<file path="config.mk">
export PLATFORM = ihp-sg13g2
export DESIGN_NAME = rom_streamer
export DESIGN_NICKNAME = d
export VERILOG_FILES = /design/src/rtl/rom_streamer.sv
export SDC_FILE = /design/constraint.sdc
export NUM_CORES = 1
export LEC_CHECK = 0
export ABC_AREA = 1
export BUFFER_PORTS_ARGS = -buffer_cell sg13g2_buf_2
export CORE_AREA = 25 25 88 91
export CTS_CLUSTER_DIAMETER = 50
export DETAILED_ROUTE_END_ITERATION = 16
export DIE_AREA = 0 0 113 116
export SYNTH_ARGS = -nofsm -noshare
export SYNTH_HDL_FRONTEND = slang
export SYNTH_SLANG_ARGS = --single-unit
</file>
<file path="constraint.sdc">
create_clock -name clk -period 2.3 [get_ports clk]
set_input_delay 0.115 -clock clk [delete_from_list [all_inputs] [get_ports clk]]
set_output_delay 0.115 -clock clk [all_outputs]
set_load 0.01 [all_outputs]
</file>
<file path="src/rtl/rom_streamer.sv">
// rom_streamer: walks a synchronous ROM from address 0 and hands each word to a
// UART transmitter over a valid/ready handshake, one byte per FETCH/EVAL/SEND pass.
// Latency: first tx_valid two cycles after start is sampled. Stalls indefinitely while tx_ready=0.
//
// Ports:
//   clk, rst_n            - clock, asynchronous active-low reset
//   start                 - level request, only looked at in IDLE
//   rom_addr / rom_data   - registered address out, read data back one clock later
//   tx_data/tx_valid/tx_ready - byte handshake towards the transmitter
//   busy                  - state is not IDLE
//   done                  - single-cycle pulse at the end of a stream
//
// Build option: define ROM_STREAMER_TERM_EN to stop the stream at the first
// TERM_BYTE word (that word is never sent). Without it every word is sent.
module rom_streamer #(
  parameter int                    ADDR_WIDTH = 5,
  parameter int                    DATA_WIDTH = 8,
  parameter logic [DATA_WIDTH-1:0] TERM_BYTE  = 8'h00
) (
  input  logic                  clk,
  input  logic                  rst_n,
  input  logic                  start,
  output logic [ADDR_WIDTH-1:0] rom_addr,
  input  logic [DATA_WIDTH-1:0] rom_data,
  output logic [DATA_WIDTH-1:0] tx_data,
  output logic                  tx_valid,
  input  logic                  tx_ready,
  output logic                  busy,
  output logic                  done
);

`ifdef ROM_STREAMER_TERM_EN
  localparam bit TERM_EN = 1'b1;
`else
  localparam bit TERM_EN = 1'b0;
`endif

  localparam logic [ADDR_WIDTH-1:0] LAST_ADDR = '1;

  typedef enum logic [2:0] {
    IDLE  = 3'd0,
    FETCH = 3'd1,
    EVAL  = 3'd2,
    SEND  = 3'd3,
    DONE  = 3'd4
  } state_t;

  state_t                  state, state_nxt;
  logic [ADDR_WIDTH-1:0]   addr_nxt;
  logic [DATA_WIDTH-1:0]   txd_nxt;
  logic                    txv_nxt;
  logic                    term_hit;

  // Folds to constant 0 when the terminator feature is compiled out.
  assign term_hit = TERM_EN && (rom_data == TERM_BYTE);

  always_ff @(posedge clk or negedge rst_n) begin
    if (!rst_n) begin
      state    <= IDLE;
      rom_addr <= '0;
      tx_data  <= '0;
      tx_valid <= 1'b0;
    end else begin
      state    <= state_nxt;
      rom_addr <= addr_nxt;
      tx_data  <= txd_nxt;
      tx_valid <= txv_nxt;
    end
  end

  always_comb begin
    state_nxt = state;
    addr_nxt  = rom_addr;
    txd_nxt   = tx_data;
    txv_nxt   = tx_valid;
    case (state)
      IDLE: begin
        if (start) begin
          state_nxt = FETCH;
          addr_nxt  = '0;
        end
      end
      // rom_addr is presented here; the ROM answers during EVAL.
      FETCH: state_nxt = EVAL;
      EVAL: begin
        if (term_hit) begin
          state_nxt = DONE;
        end else begin
          txd_nxt   = rom_data;
          txv_nxt   = 1'b1;
          state_nxt = SEND;
        end
      end
      SEND: begin
        if (tx_ready) begin
          txv_nxt = 1'b0;
          // Stop at the last word rather than letting the address wrap.
          if (rom_addr == LAST_ADDR) begin
            state_nxt = DONE;
          end else begin
            addr_nxt  = rom_addr + 1'b1;
            state_nxt = FETCH;
          end
        end
      end
      DONE: begin
        addr_nxt  = '0;
        state_nxt = IDLE;
      end
      default: begin
        state_nxt = IDLE;
        addr_nxt  = '0;
        txv_nxt   = 1'b0;
      end
    endcase
  end

  assign busy = (state != IDLE);
  assign done = (state == DONE);

endmodule

</file>
Yosys cells after proc, flatten, opt, wreduce, memory -nomap -nowiden
Index checks and enable logic that the tools add are counted.
Word-level totals
  input port bits: 12
  register bits after elaboration: 17
  output and inout bits: 16
  word-level logic and storage cells: 32
Operators by class
  reduce and logical (&&, ||, !) cells: 7
  add/sub/neg operators: 1
  equality and inequality tests: 8
  mux-type cells: 10
  bitwise operators: 2
Operator list (number)
  $mux 5: 3
  $pmux 5 s3: 1
  $pmux 3 s4: 1
  $mux 3: 3
  $eq 3x2->1 const B: 2
  $ne 2x2->1 const B: 3
  $add 5x1->5 const B: 1
  $eq 5x5->1 const B: 1
  $reduce_and 2->1: 2
  $reduce_and 4->1: 1
  $eq 3x1->1 const B: 1
  $eq 3x3->1 const B: 1
  $logic_not 3->1: 1
  $pmux 1 s3: 1
  $reduce_bool 3->1: 1
  $reduce_or 3->1: 1
  $not 1->1: 2
  $reduce_or 2->1: 1
  $mux 1: 1

Depth between registers and ports, before layout
  depth after elaboration: 4
  mapped depth: 8

Worst setup path before layout
OpenSTA, ideal clock, no wires.
  path kind: reg-to-reg
  from: register rom_addr[0]
  to: register rom_addr[0]
  path buffers: 0
  path slack: 1376 ps
  period minus slack after synthesis: 924 ps
  arrival: 805 ps
  stages on the path, launching flop included: 7
  path through: dfrbpq_1 > nand3_1 > nor2_2 > nand3_1 > nand2_2 > nand2_1 > nand2_1
On the way
  word-level cells in the longest chain between the ends: 4
  elaborated cells on any way between the ends: 7
RTL lines
  start, declared: line 23  | output logic [ADDR_WIDTH-1:0] rom_addr,
  start signal, assigned: line 65  | rom_addr <= addr_nxt;
  $add 5x1->5: line 101  | addr_nxt = rom_addr + 1'b1;
  $mux 5: line 98  | if (rom_addr == LAST_ADDR) begin
  $mux 5: line 95  | if (tx_ready) begin
  $pmux 5 s3: line 76  | case (state)
Parallel ways exist; a longest one is shown, timed or not. The select of a mux whose other input is x is not followed.
A chain may end at the register's enable or synchronous reset.

Worst setup path in the final report
  from: register rom_addr[0]
  to: register rom_addr[3]
Same word-level chain as after synthesis.

==> metrics.md <==
| Metric | Value |
|---|---|
| Router iterations before antenna repair | `4` |
| Commonest cells post-synth | `nand2_1 (18), dfrbpq_1 (17), inv_1 (10)` |
| First DRT Iteration DRCs | `47` |
| Max-fanout violation count | `0` |
| Hpwl dp | `roughly 2300 um` |
| Die width | `113 um` |
| Critical path endpoint category | `register` |
| Area share of the largest cell type after synthesis | `56.11%` |
| Top area cells in the synthesized netlist | `dfrbpq_1 (56%), mux2_1 (9.8%), nand2_1 (8.8%)` |
| Vias per cell | `5.661` |
| FF+latch count, synth | `17` |
| Startpoint Class | `register` |
| CTS HTree Levels | `2` |
| Area of the die | `0.01311 sq mm` |
| Die height | `116 um` |
| Syn Nets | `99` |
| Cells along the critical path | `nand3_1 > nor2_2 > nand3_1 > nand2_2 > nand2_1 > nand2_1` |
| Setup Skew | `2.765 ps` |
| Worst EP required | `2370 ps` |
| Area Overhead vs Synth | `20.54%` |
| Minimum clock period | `1052 ps` |
| Period utilisation layout | `45.75%` |
| Vias in the first global route | `711` |
| Hold Buf Count CTS | `0` |
| CTS resizes | `0` |
| CTS max path bufs | `2` |
| Critical path class | `reg2reg` |
| Slew Viols, Final | `0` |
| Clock Sinks | `17` |
| P per Cell Area | `585.1 mW/mm^2` |
| Via count | `702` |
| First-pass GRT wire length | `around 4400 um` |
| IO buf count | `27` |
| Initial Utilization | `37.01%` |
| Core Box Area | `0.004010 sq mm` |
| Worst-Skew Late Latency | `190 ps` |
| Largest net degree at the start of global routing | `9` |
| Gr ovfl total | `0` |
| Crit-path slowest cell | `dfrbpq_1` |
| Tightest hold margin | `114.9 ps` |
| Seq/Total Area, Yosys | `56.11%` |
| Total GRT Usage | `3.225%` |
| Setup_tns | `0 ps` |
| Leakage Power | `142.9 nW` |
| Tap Cells | `0` |
| Clk slew on worst S/H paths | `60 ps` |
| Post-route DRC | `0` |
| Gate Count Post-Synth | `87` |
| Routability cong. | `0.5411` |
| Critical Path AT | `1130 ps` |
| Antenna violations before repair | `0` |
| # setup viols final | `0` |
| Max Cap Viol | `0` |
| Root buf cell | `buf_2` |
| Top-count cell post-synth | `nand2_1` |
| Max_slew headroom | `90.75%` |
| CTS Buf Count | `5` |
| Final hold vios | `0` |
| CTS tree | `built` |
| Mapped cell area | `0.001484 sq mm` |
| Final Instance Area | `roughly 0.0018 sq mm` |
| Row cnt | `17` |
| # Post-CTS Setup Buffers | `0` |
| Unrepaired setup endpoints after global routing | `false` |
| Net count, final | `between 100 and 150` |
| Crit path max fanout | `6` |
| DRT Wirelength | `2922 um` |
| ANT cells | `0` |
| Syn_area_per_cell | `17.06 sq um` |
| Ports | `28` |
| Worst VDD drop | `1817 uV` |
| Slowest cell delay on critical path | `~250 ps` |
| Fmax | `950.4 MHz` |
| Tightest Pin Transition | `around 230 ps` |
| Mean routed wirelength per cell | `23.56 um` |
| Main synth FF type | `dfrbpq_1` |
| Status | `complete, no violations` |
| Synth area leader | `dfrbpq_1` |
| Final ANT Viol Nets | `0` |
| Placed inst area | `0.001727 sq mm` |
| Yosys warning total | `1` |
| Hold Crit Class | `in2reg` |
| Layout cell share with drive strength beyond 1 | `31.45%` |
| Synth cell types | `16` |
-- per-layer routing --
layer,routed length [um],vias to the layer above,track usage [%],share of wire (%)
Metal5,0,-,0,0
Metal4,13,0,0,0.44
Metal3,1567,8,6.131,54
Metal2,1340,329,6.786,46
Metal1,-,365,-,-
-- worst paths after layout --
kind,depth (start not counted),endpoint,start,slack (ps)
worst min-delay path,2,tx_data[6],rom_data[6],110
worst max register to register,6,rom_addr[3],rom_addr[0],1250
worst min register to register,2,tx_valid,tx_valid,300
max in group asynchronous,3,tx_data[4],rst_n,1640
worst max-delay path,6,rom_addr[3],rom_addr[0],1250
min in group asynchronous,1,rom_addr[0],rst_n,130
-- metrics by stage --
step	setup WS, ps	util [%]	instances	total power [mW]
2_1_floorplan	1376	-	87	0.8232
3_3_place_gp	1301	43.08	116	0.9351
3_5_place_dp	1270	43.08	116	0.9386
4_1_cts	1252	44.62	124	1.057
5_1_grt	1125	44.62	124	1.116
6_report	1248	44.62	124	1.047
-- power by group --
group          switching (mW)  internal (mW)
registers              0.0452          0.549
clock network          0.0691         0.0471
logic                   0.175          0.161
-- layout make-up --
| type | instances | area [sq um] |
|---|---|---|
| Fill cell | 266 | 2221 |
| Sequential cell | 17 | 832.8 |
| Multi-Input combinational cell | 57 | 555.2 |
| Timing Repair Buffer | 30 | 266.7 |
| Inverter | 12 | 72.58 |
| Clock buffer | 5 | 45.36 |
| Clock inverter | 3 | 16.33 |
-- cell families (layout without fill, tap and decap cells) --
| group | Yosys count | after routing | share of synthesized area (%) |
|---|---|---|---|
| AND/OR/NAND/NOR | 45 | 45 | 25.18 |
| flip-flops | 17 | 17 | 56.11 |
| buffers and inverters | 13 | 50 | 6.479 |
| multiplexers | 8 | 8 | 9.780 |
| AO/OA/AOI/OAI | 4 | 4 | 2.445 |
-- sequential cells by signal (all words and copies together) (netlist names) --
signal / cells
rom_addr: 5
state: 3
tx_data: 8
tx_valid: 1
-- placed cells by master (no fill, tap or decap) --
master and n:
buf_2 32, and3_1 1, inv_2 1, mux2_1 8, nor3_1 3, nand2_1 18, nand2_2 2, inv_1 13
nand3_1 8, buf_1 3, nor2_2 3, dfrbpq_1 17, o21ai_1 2, inv_4 1, a21oi_1 2, nor2_1 8
nor2b_1 2
-- critical path: cells and delay by family (launching register included) --
kind | cells | cell delay, ps
simple gates | 6 | 690
flops | 1 | 250
Note: power is estimated with default switching activity, not from simulation.
